==> src/rtl/priority_arbiter.sv <==
// priority_arbiter: shares one downstream resource among N requesters.
// Each arbitration picks a winner either by fixed priority (highest index wins) or by
// rotating round-robin priority. The grant is held until the owner drops its request,
// pulses done, or the hold limit of MAX_HOLD cycles expires.
//
// Ports
//   clk        rising-edge clock
//   rst        synchronous reset, active-high
//   mode       0 = fixed priority, 1 = round-robin (sampled only while arbitrating)
//   req        level-sensitive request vector
//   done       owner release strobe (ignored while idle)
//   gnt        registered one-hot grant
//   gnt_id     index of the granted requester, 0 when no grant
//   gnt_valid  grant active (equals |gnt)
//   timeout    one-cycle pulse when a grant is revoked solely by the hold limit
module priority_arbiter #(
  parameter int unsigned N        = 8,
  parameter int unsigned IDW      = 3,
  parameter int unsigned MAX_HOLD = 15
) (
  input  logic           clk,
  input  logic           rst,
  input  logic           mode,
  input  logic [N-1:0]   req,
  input  logic           done,
  output logic [N-1:0]   gnt,
  output logic [IDW-1:0] gnt_id,
  output logic           gnt_valid,
  output logic           timeout
);

  localparam int unsigned CW = (MAX_HOLD > 2) ? $clog2(MAX_HOLD) : 1;

  typedef enum logic [0:0] {StIdle, StGrant} state_e;

  state_e         state_q;
  logic [CW-1:0]  hold_cnt_q;
  logic [IDW-1:0] ptr_q;

  logic [IDW-1:0] win;
  logic           at_limit;
  logic           owner_req;
  logic           release_now;

  // Search starts at ptr (round-robin) or N-1 (fixed) and walks downward with wrap;
  // the first set request wins.
  always_comb begin : sel
    int start;
    int j;
    logic found;
    win   = '0;
    found = 1'b0;
    start = mode ? int'(ptr_q) : int'(N) - 1;
    for (int k = 0; k < int'(N); k++) begin
      j = (start >= k) ? (start - k) : (start + int'(N) - k);
      if (!found && req[j]) begin
        win   = IDW'(j);
        found = 1'b1;
      end
    end
  end

  assign at_limit    = (hold_cnt_q == CW'(MAX_HOLD - 1));
  assign owner_req   = req[gnt_id];
  assign release_now = done || !owner_req || at_limit;

  always_ff @(posedge clk) begin
    if (rst) begin
      state_q    <= StIdle;
      gnt        <= '0;
      gnt_id     <= '0;
      gnt_valid  <= 1'b0;
      timeout    <= 1'b0;
      hold_cnt_q <= '0;
      ptr_q      <= IDW'(N - 1);
    end else begin
      case (state_q)
        StIdle: begin
          timeout <= 1'b0;
          if (|req) begin
            gnt        <= {{(N-1){1'b0}}, 1'b1} << win;
            gnt_id     <= win;
            gnt_valid  <= 1'b1;
            hold_cnt_q <= '0;
            state_q    <= StGrant;
          end
        end
        StGrant: begin
          // An unknown owner request resolves to "keep holding", so outputs stay known.
          if (release_now) begin
            gnt       <= '0;
            gnt_id    <= '0;
            gnt_valid <= 1'b0;
            state_q   <= StIdle;
            ptr_q     <= (gnt_id == '0) ? IDW'(N - 1) : gnt_id - 1'b1;
            // A coincident done or dropped request makes this a normal release.
            if (done || !owner_req) begin
              timeout <= 1'b0;
            end else begin
              timeout <= at_limit;
            end
          end else begin
            hold_cnt_q <= hold_cnt_q + 1'b1;
            timeout    <= 1'b0;
          end
        end
        default: begin
          state_q <= StIdle;
        end
      endcase
    end
  end

endmodule

==> config.mk <==
export PLATFORM = ihp-sg13g2
export DESIGN_NAME = priority_arbiter
export DESIGN_NICKNAME = d
export VERILOG_FILES = /design/src/rtl/priority_arbiter.sv
export SDC_FILE = /design/constraint.sdc
export NUM_CORES = 1
export LEC_CHECK = 0
export BUFFER_PORTS_ARGS = -buffer_cell sg13g2_buf_2
export CAP_MARGIN = 10
export CELL_PAD_IN_SITES_DETAIL_PLACEMENT = 0
export CELL_PAD_IN_SITES_GLOBAL_PLACEMENT = 2
export CORE_AREA = 35 35 128 131
export CTS_CLUSTER_SIZE = 5
export DETAILED_ROUTE_END_ITERATION = 6
export DIE_AREA = 0 0 163 166
export PLACE_DENSITY_LB_ADDON = 0.2
export SKIP_LAST_GASP = 1
export SLEW_MARGIN = 20
export SYNTH_ARGS = -nofsm -noshare
export SYNTH_HDL_FRONTEND = slang
export SYNTH_SLANG_ARGS = --single-unit
==> constraint.sdc <==
create_clock -name clk -period 3.84 [get_ports clk]
set_clock_uncertainty 0.2 [all_clocks]
set_input_delay 0.576 -clock clk [delete_from_list [all_inputs] [get_ports clk]]
set_output_delay 0.576 -clock clk [all_outputs]
set_load 0.02 [all_outputs]
==> ihp-sg13g2_excerpts/config.mk <==
# From ihp-sg13g2/config.mk (excerpt)
# The design's config.mk overrides what is set with ?=.
export DONT_USE_CELLS += \
sg13g2_lgcp_1 \
sg13g2_sighold \
sg13g2_slgcp_1 \
sg13g2_dfrbp_2
export IO_PLACER_V ?= Metal2
export IO_PLACER_H ?= Metal3
export CORE_MARGIN ?= 17.5
export PLACE_DENSITY ?= 0.65
export MIN_ROUTING_LAYER    ?= Metal2
export MAX_ROUTING_LAYER    ?= Metal5
==> ihp-sg13g2_excerpts/tech.lef <==
# From ihp-sg13g2/lef/sg13g2_tech.lef (excerpt)
LAYER Metal2
  TYPE ROUTING ;
  DIRECTION VERTICAL ;
  PITCH 0.48 ;
  WIDTH 0.20 ;
END Metal2
LAYER Metal3
  TYPE ROUTING ;
  DIRECTION HORIZONTAL ;
  PITCH 0.42 ;
  WIDTH 0.20 ;
END Metal3
LAYER Metal4
  TYPE ROUTING ;
  DIRECTION VERTICAL ;
  PITCH 0.48 ;
  WIDTH 0.20 ;
END Metal4
LAYER Metal5
  TYPE ROUTING ;
  DIRECTION HORIZONTAL ;
  PITCH 0.42 ;
  WIDTH 0.20 ;
END Metal5
# From ihp-sg13g2/lef/sg13g2_stdcell.lef (excerpt)
SITE CoreSite
  CLASS CORE ;
  SIZE 0.48 BY 3.78 ;
END CoreSite
==> ihp-sg13g2_excerpts/setRC.tcl <==
# From ihp-sg13g2/setRC.tcl (excerpt)
# kohm/um and pF/um, for estimates until the routed wires are extracted.
set_layer_rc -layer Metal2 -resistance 2.53519E-03 -capacitance 1.69121E-04
set_layer_rc -layer Metal3 -resistance 1.54329E-03 -capacitance 1.82832E-04
set_layer_rc -layer Metal4 -resistance 6.31424E-04 -capacitance 1.66454E-04
set_layer_rc -layer Metal5 -resistance 6.84051E-04 -capacitance 8.57431E-05
set_wire_rc -signal -resistance 2.07259E-03 -capacitance 1.73072E-04
set_wire_rc -clock -resistance 2.48603E-03 -capacitance 1.44812E-04
==> ihp-sg13g2_excerpts/cells.lib <==
/* Excerpt of the cell library that the flow read, with its values unchanged. Cells: for some kinds
   of gate, the type with the most instances after synthesis (run 1). Some cells of the worst setup
   path after synthesis (run 1) are included. Some of that path's arcs have their delay table, in
   full. Where several tables fit an arc's edges, the slowest sets its delay; tables that set no
   delay on this path are left out. The other tables are samples, cut to their first index points.
   Other cells, attributes and tables are omitted. */
/* ihp-sg13g2/lib/sg13g2_stdcell_typ_1p20V_25C.lib */
library (sg13g2_stdcell_typ_1p20V_25C) {
  delay_model : table_lookup;
  capacitive_load_unit (1,pf);
  leakage_power_unit : "1pW";
  time_unit : "1ns";
  voltage_unit : "1V";
  input_threshold_pct_fall : 50;
  input_threshold_pct_rise : 50;
  nom_temperature : 25;
  nom_voltage : 1.2;
  output_threshold_pct_fall : 50;
  output_threshold_pct_rise : 50;
  slew_lower_threshold_pct_fall : 20;
  slew_lower_threshold_pct_rise : 20;
  slew_upper_threshold_pct_fall : 80;
  slew_upper_threshold_pct_rise : 80;
  operating_conditions (sg13g2_stdcell_typ_1p20V_25C) {
    process : 1;
    temperature : 25;
    voltage : 1.2;
  }
  power_lut_template (POWER_7x7ds1) {
    variable_1 : input_transition_time;
    variable_2 : total_output_net_capacitance;
  }
  lu_table_template (TIMING_DELAY_7x7ds1) {
    variable_1 : input_net_transition;
    variable_2 : total_output_net_capacitance;
  }
  power_lut_template (passive_POWER_7x1ds1) {
    variable_1 : input_transition_time;
  }
  cell (sg13g2_buf_2) {
    area : 9.072;
    pin (X) {
      direction : "output";
      function : "A";
      timing () {
        related_pin : "A";
        timing_sense : positive_unate;
        timing_type : combinational;
        cell_rise (TIMING_DELAY_7x7ds1) {
          index_1 ("0.0186, 0.0966, 0.174, 0.3294, 0.6408, 1.263, 2.5074");
          index_2 ("0.001, 0.0468, 0.078, 0.1296, 0.216, 0.36, 0.6");
          values ( \
            "0.0560683, 0.126202, 0.169967, 0.241918, 0.362315, 0.562233, 0.895548", \
            "0.0935084, 0.164723, 0.20844, 0.280341, 0.400506, 0.601202, 0.934418", \
            "0.117733, 0.190429, 0.234213, 0.306203, 0.42641, 0.626761, 0.960431", \
            "0.152792, 0.229717, 0.272788, 0.344359, 0.46425, 0.664215, 0.997503", \
            "0.200937, 0.287749, 0.330368, 0.401223, 0.520785, 0.719891, 1.05289", \
            "0.26609, 0.368462, 0.411913, 0.48229, 0.601108, 0.800279, 1.13212", \
            "0.354724, 0.48041, 0.528316, 0.600564, 0.719995, 0.917843, 1.24889" \
          );
        }
      }
    }
    pin (A) {
      direction : "input";
      capacitance : 0.00261926;
    }
  }
  cell (sg13g2_dfrbpq_1) {
    area : 48.9888;
    cell_leakage_power : 510.516;
    pin (Q) {
      direction : "output";
      function : "IQ";
    }
    pin (CLK) {
      direction : "input";
      capacitance : 0.00276968;
      internal_power () {
        rise_power (passive_POWER_7x1ds1) {
          index_1 ("0.0186, 0.0966");
          values ( \
            "0.0110468, 0.0106605" \
          );
        }
      }
    }
    pin (D) {
      direction : "input";
      capacitance : 0.00141962;
    }
    pin (RESET_B) {
      direction : "input";
      capacitance : 0.00508666;
    }
    ff (IQ,IQN) {
      clear : "RESET_B'";
      clocked_on : "CLK";
      next_state : "D";
    }
  }
  cell (sg13g2_mux4_1) {
    area : 38.1024;
    pin (X) {
      direction : "output";
      function : "(A0*(!S0*!S1))+(A1*(S0*!S1))+(A2*(!S0*S1))+(A3*(S0*S1))";
      timing () {
        related_pin : "S1";
        timing_sense : negative_unate;
        timing_type : combinational;
        when : "(A0 * !A2 * !S0)";
        cell_fall (TIMING_DELAY_7x7ds1) {
          index_1 ("0.0186, 0.0966, 0.174, 0.3294, 0.6408, 1.263, 2.5074");
          index_2 ("0.001, 0.0234, 0.039, 0.0648, 0.108, 0.18, 0.3");
          values ( \
            "0.10757, 0.187725, 0.227155, 0.288156, 0.384656, 0.544167, 0.809322", \
            "0.14176, 0.220658, 0.260218, 0.320721, 0.417458, 0.57696, 0.842318", \
            "0.163474, 0.241906, 0.281089, 0.341114, 0.437953, 0.597489, 0.862644", \
            "0.193493, 0.271724, 0.310685, 0.370476, 0.46678, 0.625706, 0.890717", \
            "0.236059, 0.314133, 0.353394, 0.413567, 0.509536, 0.668131, 0.93233", \
            "0.29287, 0.371868, 0.411329, 0.471705, 0.568457, 0.727318, 0.99131", \
            "0.36921, 0.450182, 0.490405, 0.551917, 0.650193, 0.81168, 1.07771" \
          );
        }
      }
    }
    pin (A0) {
      direction : "input";
      capacitance : 0.0027824;
    }
    pin (A1) {
      direction : "input";
      capacitance : 0.00275974;
    }
    pin (A2) {
      direction : "input";
      capacitance : 0.00278105;
    }
    pin (A3) {
      direction : "input";
      capacitance : 0.00284281;
    }
    pin (S0) {
      direction : "input";
      capacitance : 0.00824878;
    }
    pin (S1) {
      direction : "input";
      capacitance : 0.00501805;
    }
  }
  cell (sg13g2_nand2_1) {
    area : 7.2576;
    cell_leakage_power : 81.2456;
    pin (Y) {
      direction : "output";
      function : "!(A*B)";
      internal_power () {
        related_pin : "B";
        rise_power (POWER_7x7ds1) {
          index_1 ("0.0186, 0.0966");
          index_2 ("0.001, 0.0234, 0.039");
          values ( \
            "0.00191815, 0.00206323, 0.00203896", \
            "0.00176814, 0.00192937, 0.00193448" \
          );
        }
      }
    }
    pin (A) {
      direction : "input";
      capacitance : 0.00288593;
    }
    pin (B) {
      direction : "input";
      capacitance : 0.00297812;
    }
  }
  cell (sg13g2_nor2_1) {
    area : 7.2576;
    cell_leakage_power : 82.9235;
    pin (Y) {
      direction : "output";
      function : "!(A+B)";
    }
    pin (A) {
      direction : "input";
      capacitance : 0.00304068;
    }
    pin (B) {
      direction : "input";
      capacitance : 0.00291906;
    }
  }
  cell (sg13g2_o21ai_1) {
    area : 9.072;
    cell_leakage_power : 126.64;
    pin (Y) {
      direction : "output";
      function : "!((A1+A2)*B1)";
    }
    pin (A1) {
      direction : "input";
      capacitance : 0.00337155;
    }
    pin (A2) {
      direction : "input";
      capacitance : 0.0033406;
    }
    pin (B1) {
      direction : "input";
      capacitance : 0.00320963;
    }
  }
}
Cells and area after synthesis (run 1), for the excerpt's cell types
cells by type
  cell              number  area (sq um)
  nand2_1           31      225.0
  nor2_1            22      159.7
  dfrbpq_1          21      1028.8
  o21ai_1           21      190.5
  mux4_1            6       228.6
  buf_2             4       36.3
  other types (25)  140     1541.9
  total             245     3410.8

Cell delays on the worst setup path before layout (run 1)
OpenSTA, ideal clock, no wires.

launch
  path type = input-to-reg
  arrival at the input port = 0.5760 ns

arc by arc
  cell      arc       edges         input slew (ns)  fanout  load capacitance (pF)  arc delay (ns)  arrival at the output (ns)
  buf_8     A -> X    rise -> rise  0.0000           8       0.0242                 0.0559          0.6319
  nor2b_1   B_N -> Y  rise -> rise  0.0247           1       0.0027                 0.0843          0.7162
  buf_2     A -> X    rise -> rise  0.0423           9       0.0448                 0.1348          0.8510
  mux4_1    S1 -> X   rise -> fall  0.1003           1       0.0029                 0.1496          1.0006
  a221oi_1  B1 -> Y   fall -> rise  0.0383           5       0.0158                 0.2350          1.2356
  a221oi_1  C1 -> Y   rise -> fall  0.2655           4       0.0100                 0.1206          1.3562
  and3_1    C -> X    fall -> fall  0.1241           2       0.0060                 0.1302          1.4863
  o21ai_1   A2 -> Y   fall -> rise  0.0333           1       0.0031                 0.0791          1.5654
  nand4_1   D -> Y    rise -> fall  0.0741           2       0.0050                 0.1336          1.6990
  nand2b_2  A_N -> Y  fall -> fall  0.0973           4       0.0130                 0.1499          1.8489
  o21ai_1   A1 -> Y   fall -> rise  0.0625           1       0.0014                 0.0858          1.9347

end of the path
  arrival time = 1.9347 ns
  required time = 3.5116 ns
  setup slack = 1.5769 ns

==> results of run 1 <==
-- cell usage after synthesis --
master    number  area (um^2)
tiehi          1         7.26
nand3_1        3         27.2
inv_1         18         98.0
buf_2          4         36.3
xor2_1         2         29.0
mux2_1        13          236
or2_1          1         9.07
buf_1          3         21.8
nor4_1         3         32.7
and4_1         3         43.5
and2_1         6         54.4
mux4_1         6          229
nand3b_1       1         12.7
dfrbpq_1      21         1030
a21oi_1       16          145
and3_1         1         12.7
nor3_1        14          127
o21ai_1       21          191
nor2b_1        6         54.4
xnor2_1        7          102
buf_4          1         14.5
nand2b_1      11         99.8
nor2_1        22          160
buf_8          3         70.8
nand2_1       31          225
nand2b_2       3         43.5
a221oi_1       9          131
nand4_1        3         32.7
a21o_1         3         38.1
or3_1          1         12.7
a22oi_1        8         86.8
-- cell families after synthesis --
| family | count (synthesis) | share of synthesized area, % |
|---|---|---|
| flops | 21 | 30.2 |
| compound gates | 57 | 17.3 |
| buf+inv | 29 | 7.08 |
| simple gates | 109 | 27.8 |
| other cells | 1 | 0.213 |
| xor+xnor | 9 | 3.83 |
| mux | 19 | 13.6 |
-- state kept, by name (all words and copies together), names as in the netlist --
register / count
state_q: 1
hold_cnt_q: 4
timeout: 1
gnt_id: 3
gnt: 8
gnt_valid: 1
ptr_q: 3
-- how the worst min path moves through the flow --
stage	startpoint	endpoint	slack (ps)
floorplan	state_q$_SDFF_PP0_	timeout$_SDFF_PP0_	60
global placement	gnt[2]$_SDFFE_PP0P_	gnt[2]$_SDFFE_PP0P_	70
detailed placement	gnt[2]$_SDFFE_PP0P_	gnt[2]$_SDFFE_PP0P_	80
CTS	gnt[2]$_SDFFE_PP0P_	gnt[2]$_SDFFE_PP0P_	90
global route	gnt[4]$_SDFFE_PP0P_	gnt[4]$_SDFFE_PP0P_	110
finish	gnt[2]$_SDFFE_PP0P_	gnt[2]$_SDFFE_PP0P_	90
-- area by class of cell --
type                       count  share of cell area, %
clock buffer                   5                   1.91
sequential                    21                   27.1
tie                           21                   4.01
clock inverter                 3                  0.430
timing repair buffer          35                   7.83
inverter                      18                   2.58
multi-input combinational    194                   56.2
-- power breakdown --
part	switching [mW]	total, mW	internal, mW
combinational	0.137	0.241	0.104
sequential	0.0153	0.336	0.321
clock	0.0511	0.102	0.0503
-- critical path: cells and delay by family --
kind	cells	cell delay [ps]
compound gates	4	780
buf+inv	3	380
simple gates	4	680
-- routing by layer --
metal	wire, um	global-route usage [%]
Metal5	0	0
Metal4	46	0
Metal3	3570	6.58
Metal2	3850	8.85
-- stage by stage --
stage | hold slack (ps) | total power, mW | cell area [um^2] | util, % | std cells
finish | 85.4 | 0.679 | 3800 | 45.2 | 297
global route | 106 | 0.719 | 3800 | 45.2 | 297
CTS | 88.0 | 0.683 | 3800 | 45.2 | 297
detailed placement | 76.0 | 0.579 | 3710 | 44.1 | 289
global placement | 70.7 | 0.582 | 3710 | 44.1 | 289
floorplan | 61.4 | 0.523 | 3560 | - | 265
==> flow_summary.json, run 1 <==
{
  "outcome": "finished, final reports clean",
  "ys_seq_area_share_pct": 30.2,
  "final_cell_mix": "31 x nand2_1, 24 x buf_2, 22 x nor2_1",
  "grt_use_total_pct": 3.81,
  "fmax_mhz": 387,
  "relSlewSlack_pct": 83.6,
  "vias": 1835,
  "multi_input_comb_area_um2": 2130,
  "crit_end": "gnt[4]$_SDFFE_PP0P_",
  "whs_path_depth": 2,
  "worst_pin_slew_ps": 412,
  "worstReg2RegEnd": "gnt[4]$_SDFFE_PP0P_",
  "cp_slowest_stage_delay_ps": 400,
  "cts_hold_buf": 0,
  "drive_gt1_share_pct": 10.8,
  "fillers": 539,
  "crit_fanout": 7,
  "crit_start": "mode",
  "totalWireLength_mm": 7.46,
  "slowest_stage": "a221oi_1",
  "cts_sinks": 21,
  "arrival_ps": 2440,
  "synthesis.area_um2": 3410,
  "io_pins": 25,
  "cts_resized": 0,
  "drv_fanout": 0,
  "die-height_um": 166,
  "die_w_um": 163,
  "hold_viol_final": 0,
  "syn_inst": 245,
  "grt_pass1_wl_mm": 12.1,
  "dpl.hpwl_mm": 6.13,
  "cp_data_required_time_ps": 3700,
  "p_leak_nw": 300,
  "initial_utilization_pct": 40.6,
  "synth_warnings": 1,
  "postSynthAreaPerCell_um2": 13.9,
  "firstDrtPassIters": 4,
  "synth_cell_types": 31,
  "slew_viol_final": 0,
  "worstPathCellList": "buf_2 -> buf_1 -> buf_1 -> nand2_1 -> a221oi_1 -> a221oi_1 -> and3_1 -> o21ai_1 -> nand4_1 -> nand2b_2 -> o21ai_1",
  "die_area_um2": 27100,
  "portBuffers": 24,
  "cp-end-kind": "flip-flop",
  "hold_class": "flip-flop to flip-flop",
  "drtAntennaViolNets": 0,
  "detail_route.vias_per_cell": 6.18,
  "grt-ovfl-total": 0,
  "diodes": 0,
  "setup.worst_path.class": "primary input to flip-flop",
  "ys_ff_latch": 21,
  "h-tree-depth": 2,
  "core-area_um2": 8400,
  "reg2reg_from": "ptr_q[1]$_SDFFE_PP1P_",
  "rows": 24,
  "fin_ws_ps": 1260,
  "reg2regPathDepth": 11,
  "cp-start-kind": "primary input",
  "fin_crit_ps": 2580,
  "finalNetCount": 308,
  "grt_max_degree": 9,
  "area_growth_pct": 11.4,
  "drt_iter0_markers": 86,
  "cts_setup_buffers": 0,
  "fin_crit_sh_pct": 67.3,
  "power_density_nw_per_um2": 179,
  "dp_slack_ps": 1070,
  "ir_drop_uv": 2890,
  "tritoncts": "built",
  "antenna_found_initial": 0,
  "drc": 0,
  "routedWlPerCell_um": 25.1,
  "finalSetupTns_ps": 0,
  "cts_root_buf": "buf_4",
  "gp_congestion": 0.504,
  "sequential_cell_area_um2": 1030,
  "rsz0062_at_grt": "false",
  "taps": 0,
  "reg2reg_slack_ps": 1280,
  "cts_buffer_depth": 2,
  "mostFrequentLayoutCell": "nand2_1",
  "setup_viol": 0,
  "numCtsBuffers": 5,
  "clock_latency_ps": 190,
  "drv_cap": 0,
  "clk_pin_slew_ps": 40,
  "first_global_vias": 1954
}
(Power assumes the default switching activity.)
==> inputs of run 2 (changes only) <==
--- a/config.mk
+++ b/config.mk
@@ -9,10 +9,10 @@
 export CAP_MARGIN = 10
 export CELL_PAD_IN_SITES_DETAIL_PLACEMENT = 0
 export CELL_PAD_IN_SITES_GLOBAL_PLACEMENT = 2
-export CORE_AREA = 35 35 128 131
+export CORE_AREA = 35 35 137 140
 export CTS_CLUSTER_SIZE = 5
 export DETAILED_ROUTE_END_ITERATION = 6
-export DIE_AREA = 0 0 163 166
+export DIE_AREA = 0 0 172 175
 export PLACE_DENSITY_LB_ADDON = 0.2
 export SKIP_LAST_GASP = 1
 export SLEW_MARGIN = 20
==> constraint.sdc (replaced) <==
create_clock -name clk -period 2.25 [get_ports clk]
set_clock_uncertainty 0.2 [all_clocks]
set_input_delay 0.3375 -clock clk [delete_from_list [all_inputs] [get_ports clk]]
set_output_delay 0.3375 -clock clk [all_outputs]
set_load 0.02 [all_outputs]
==> run 2 against run 1 <==
Compared with the run above:
- wire length is 8.0% higher
- global-route usage is 0.14 points lower
- via count is 4.9% higher
- largest cell class unchanged
- non-clock buffer count is 33 higher
- critical endpoint is now gnt_id[0]$_SDFFE_PP0P_
- critical path type is now flip-flop to flip-flop
- sequential power is 71% higher
- critical path depth is 3 higher
- final cell count is 11% higher
==> flow_summary.json, run 2 (same netlist as run 1, synthesis figures left out) <==
{
  "outcome": "finished, final reports clean",
  "final_cell_area_um2": 4060,
  "portBuffers": 24,
  "rsz0062_at_grt": "false",
  "reg2reg_slack_ps": 170,
  "ir_drop_uv": 2910,
  "worstPathCellList": "buf_2 -> buf_1 -> nor2b_1 -> a22oi_1 -> o21ai_1 -> a221oi_1 -> buf_1 -> a21o_1 -> nand2_1 -> a22oi_1 -> buf_2 -> buf_1 -> a22oi_1 -> nor2_1",
  "core-area_um2": 10400,
  "area_growth_pct": 19.0,
  "cp_data_required_time_ps": 2130,
  "drv_cap": 0,
  "drt_iter0_markers": 104,
  "internal-power_uw": 843,
  "taps": 0,
  "p_sw_share_pct": 30.2,
  "setup_viol": 0,
  "die_area_um2": 30100,
  "clock_latency_ps": 200,
  "largest_reg_flops": 8,
  "vias": 1924,
  "placed_area_um2": 3950,
  "grt_pass1_wl_mm": 12.6,
  "mostFrequentLayoutCell": "buf_1",
  "critPathBufInv": 5,
  "fmax_mhz": 480,
  "reg2reg_from": "ptr_q[0]$_SDFFE_PP1P_",
  "comb_power_share_pct": 37.8,
  "fin_crit_sh_pct": 92.6,
  "io_pins": 25,
  "cp-start-kind": "flip-flop",
  "die_w_um": 172,
  "fin_crit_ps": 2080,
  "crit_start": "ptr_q[0]$_SDFFE_PP1P_",
  "detail_route.vias_per_cell": 5.83,
  "drv_fanout": 0,
  "grt-ovfl-total": 0,
  "p_leak_nw": 406,
  "rows": 27,
  "min_from": "gnt[2]$_SDFFE_PP0P_",
  "final_cell_mix": "36 x buf_1, 31 x nand2_1, 31 x buf_2",
  "cts_root_buf": "buf_4",
  "critical_path_depth": 14,
  "fillers": 701,
  "dpl.hpwl_mm": 6.78,
  "slew_viol_final": 0,
  "p_sw_uw": 366,
  "final_core_util_pct": 39.1,
  "cts_resized": 0,
  "gp_congestion": 0.502,
  "hold_class": "flip-flop to flip-flop",
  "firstDrtPassIters": 4,
  "drc": 0,
  "worst_pin_slew_ps": 257,
  "diodes": 0,
  "initial_utilization_pct": 32.8,
  "cp_slowest_stage_delay_ps": 270,
  "sequential_cell_area_um2": 1030,
  "setup.worst_path.class": "flip-flop to flip-flop",
  "antenna_found_initial": 0,
  "h-tree-depth": 2,
  "crit_end": "gnt_id[0]$_SDFFE_PP0P_",
  "first_global_vias": 1975,
  "largestRegisters": "gnt: 8 flops, hold_cnt_q: 4 flops",
  "worstReg2RegEnd": "gnt_id[0]$_SDFFE_PP0P_",
  "finalNetCount": 341,
  "arrival_ps": 1960,
  "cts_buffer_depth": 2,
  "cts_hold_buf": 0,
  "cts_sinks": 21,
  "tritoncts": "built",
  "reg2regPathDepth": 14,
  "power_density_nw_per_um2": 298,
  "routedWlPerCell_um": 24.4,
  "multi_input_comb_area_um2": 2130,
  "seqPwrFrac_pct": 47.4,
  "totalWireLength_mm": 8.06,
  "grt_use_total_pct": 3.67,
  "drtAntennaViolNets": 0,
  "clk_pin_slew_ps": 50,
  "die-height_um": 175,
  "cp-end-kind": "flip-flop",
  "hold_viol_final": 0,
  "slowest_stage": "a221oi_1",
  "grt_max_degree": 9,
  "numCtsBuffers": 5,
  "relSlewSlack_pct": 89.7,
  "regMostFlops": "gnt",
  "crit_family": "compound AO/OA/AOI/OAI gates",
  "drive_gt1_share_pct": 12.1,
  "clkPwrFrac_pct": 14.8,
  "crit_fanout": 5
}
## run 2: cell count changes in the layout (fill, tap and decap cells not counted), sizes merged
cell	before	now
buf	40	73
## run 2: final cells by class
cell class / count / share of cell area [%]
multi-input combinational: 194 / 52.6
inverter: 18 / 2.41
sequential: 21 / 25.3
clock inverter: 3 / 0.402
clock buffer: 5 / 1.79
tie: 21 / 3.76
timing repair buffer: 68 / 13.7
## run 2: how the worst min path moves through the flow
stage,end,slack [ps],depth (start not counted)
CTS,gnt[2]$_SDFFE_PP0P_,90,2
floorplan,timeout$_SDFF_PP0_,60,2
global placement,gnt[3]$_SDFFE_PP0P_,80,2
global route,gnt[4]$_SDFFE_PP0P_,110,2
detailed placement,gnt[2]$_SDFFE_PP0P_,80,2
finish,gnt[2]$_SDFFE_PP0P_,80,2
## run 2: worst register-to-register path: stages (launching register included)
cell,delay [ps]
dfrbpq_1,220
buf_2,120
buf_1,130
nor2b_1,70
a22oi_1,90
o21ai_1,110
a221oi_1,270
buf_1,130
a21o_1,120
nand2_1,60
a22oi_1,130
buf_2,120
buf_1,60
a22oi_1,60
nor2_1,60
## run 2: stage by stage
stage          hold slack (ps)  power (mW)  TNS [ps]  instances  worst slack, ps
6_report                  84.7        1.21         0        330              167
5_1_grt                    107        1.28         0        330             16.7
4_1_cts                   88.3        1.21         0        328              138
3_5_place_dp              76.1        1.03         0        320             20.0
3_3_place_gp              79.0        1.04     -30.1        320            -19.1
2_1_floorplan             61.4       0.893         0        265              225
## run 2: timing repair
item,in CTS,in global routing
endpoints found under the hold margin,0,0
setup buffers,0,2
endpoints found under the setup margin,0,1
## run 2: metal layers
layer	up-vias	routed length, um	track usage, %
Metal1	1036	-	-
Metal4	0	151	0
Metal3	28	3790	6.23
Metal2	860	4120	8.64
Metal5	-	0	0
## run 2: power groups by stage
stage	combinational [mW]	clock (mW)	sequential (mW)
global route	0.505	0.202	0.577
CTS	0.453	0.185	0.574
floorplan	0.307	0	0.586
detailed placement	0.451	0	0.580
global placement	0.458	0	0.580
finish	0.457	0.179	0.573
==> inputs of run 3 (changes only) <==
--- a/config.mk
+++ b/config.mk
@@ -13,6 +13,7 @@
 export CTS_CLUSTER_SIZE = 5
 export DETAILED_ROUTE_END_ITERATION = 6
 export DIE_AREA = 0 0 172 175
+export GPL_TIMING_DRIVEN = 0
 export PLACE_DENSITY_LB_ADDON = 0.2
 export SKIP_LAST_GASP = 1
 export SLEW_MARGIN = 20
==> run 3 against run 2 <==
Compared with the run above:
- clock power is 3% lower
- sequential power about the same
- first-iteration DRC count fell by 34%
- register-to-register slack lost 20 ps
- maximum frequency shrank 0.75%
- wire length up 0.14%
- highest routed layer unchanged
==> flow_summary.json, run 3 (same netlist as run 1, synthesis figures left out) <==
{
  "grt-ovfl-total": 0,
  "area_growth_pct": 20.8,
  "regMostFlops": "gnt",
  "taps": 0,
  "initial_utilization_pct": 32.8,
  "drv_fanout": 0,
  "reg2reg_from": "ptr_q[0]$_SDFFE_PP1P_",
  "drc": 0,
  "cts_root_buf": "buf_4",
  "worstPathCellList": "nand2b_2 -> buf_8 -> buf_4 -> mux4_1 -> mux2_1 -> a221oi_1 -> and4_1 -> nor3_1 -> a22oi_1 -> buf_2 -> buf_2 -> a22oi_1 -> nor2_1",
  "min_to": "gnt[3]$_SDFFE_PP0P_",
  "firstDrtPassIters": 4,
  "io_pins": 25,
  "fin_crit_ps": 2100,
  "rows": 27,
  "p_leak_nw": 406,
  "clk_pin_slew_ps": 50,
  "cts_hold_buf": 0,
  "grt_use_total_pct": 3.69,
  "gp_congestion": 0.504,
  "detail_route.vias_per_cell": 5.90,
  "worst_pin_slew_ps": 266,
  "drv_cap": 0,
  "die_area_um2": 30100,
  "setup_viol": 0,
  "reg2reg_slack_ps": 150,
  "vias": 1893,
  "cts_sinks": 21,
  "diodes": 0,
  "multi_input_comb_area_um2": 2160,
  "sequential_cell_area_um2": 1030,
  "crit_fanout": 8,
  "drive_gt1_share_pct": 17.1,
  "fin_ws_ps": 151,
  "h-tree-depth": 2,
  "slowest_stage": "mux4_1",
  "hold_class": "flip-flop to flip-flop",
  "ir_drop_uv": 8510,
  "numCtsBuffers": 5,
  "whs_path_depth": 2,
  "core-area_um2": 10400,
  "portBuffers": 23,
  "tritoncts": "built",
  "cp-end-kind": "flip-flop",
  "fin_crit_sh_pct": 93.3,
  "drtAntennaViolNets": 0,
  "cts_buffer_depth": 2,
  "largestRegisters": "gnt: 8 flops, hold_cnt_q: 4 flops",
  "reg2regPathDepth": 13,
  "cp_slowest_stage_delay_ps": 270,
  "cp_data_required_time_ps": 2120,
  "clock_latency_ps": 190,
  "crit_family": "simple AND/OR/NAND/NOR gates",
  "grt_pass1_wl_mm": 12.7,
  "power_density_nw_per_um2": 299,
  "largest_reg_flops": 8,
  "finalNetCount": 332,
  "worstReg2RegEnd": "gnt_id[0]$_SDFFE_PP0P_",
  "critical_path_depth": 13,
  "dpl.hpwl_mm": 6.51,
  "relSlewSlack_pct": 89.4,
  "whs_ps": 83.3,
  "setup.worst_path.class": "flip-flop to flip-flop",
  "totalWireLength_mm": 8.07,
  "hold_viol_final": 0,
  "min_from": "gnt[3]$_SDFFE_PP0P_",
  "arrival_ps": 1970,
  "routedWlPerCell_um": 25.1,
  "antenna_found_initial": 0,
  "fmax_mhz": 476,
  "first_global_vias": 2012,
  "slew_viol_final": 0,
  "outcome": "finished, final reports clean",
  "final_cell_mix": "35 x buf_2, 30 x nand2_1, 22 x nor2_1",
  "power_mw": 1.23,
  "die-height_um": 175,
  "cp-start-kind": "flip-flop",
  "dp_slack_ps": -307,
  "drt_iter0_markers": 69,
  "critPathBufInv": 4,
  "mostFrequentLayoutCell": "buf_2",
  "die_w_um": 172,
  "grt_max_degree": 9,
  "fillers": 688
}
-- run 3: cell types whose count changed in the layout (fill, tap and decap cells not counted), sizes merged --
cell and change:
buf -9
-- run 3: layout make-up --
class | count | share of cell area, %
Buffer | 11 | 3.48
Clock buffer | 5 | 1.76
Clock inverter | 3 | 0.396
Inverter | 18 | 2.38
Multi-Input combinational cell | 194 | 52.5
Sequential cell | 21 | 25.0
Tie cell | 21 | 3.70
Timing Repair Buffer | 48 | 10.8
-- run 3: routing by layer --
layer / vias up / GRT usage [%] / share of wire [%] / wire length, um
Metal1: 1018 / - / - / -
Metal2: 854 / 8.39 / 50 / 4070
Metal3: 21 / 6.51 / 49 / 3920
Metal4: 0 / 0 / 0.95 / 77
Metal5: - / 0 / 0 / 0
-- run 3: worst max path at each step --
stage / startpoint / end / slack [ps]
floorplan: mode / gnt[1]$_SDFFE_PP0P_ / 230
global placement: mode / gnt[5]$_SDFFE_PP0P_ / -110
detailed placement: mode / gnt[5]$_SDFFE_PP0P_ / -310
CTS: ptr_q[1]$_SDFFE_PP1P_ / gnt[5]$_SDFFE_PP0P_ / -3
global route: ptr_q[0]$_SDFFE_PP1P_ / gnt[5]$_SDFFE_PP0P_ / -10
finish: ptr_q[0]$_SDFFE_PP1P_ / gnt_id[0]$_SDFFE_PP0P_ / 150
-- run 3: metrics by stage --
stage               utilization (%)  area (um^2)  instances  TNS, ps
finish                         39.7         4120        321        0
global route                   39.7         4120        321    -39.4
CTS                            38.3         3980        312    -3.14
detailed placement             36.8         3820        296    -2740
floorplan                         -         3560        265        0
global placement               36.3         3760        288     -785
-- run 3: worst reg2reg max path: stages (launching register included) --
cell      delay [ps]
dfrbpq_1         190
nand2b_2          90
buf_8             70
buf_4            120
mux4_1           270
mux2_1           140
a221oi_1         200
and4_1           210
nor3_1            60
a22oi_1           90
buf_2            120
buf_2             90
a22oi_1           70
nor2_1            60
-- run 3: report_power, final --
group | switching, mW | total [mW] | internal (mW)
sequential | 0.0245 | 0.572 | 0.547
combinational | 0.257 | 0.486 | 0.229
clock | 0.0879 | 0.174 | 0.0859
-- run 3: what timing repair did --
action,in CTS,in global routing
pin swaps,5,12
setup endpoints to repair,10,11
setup buffers,8,9
gates resized for setup,4,11
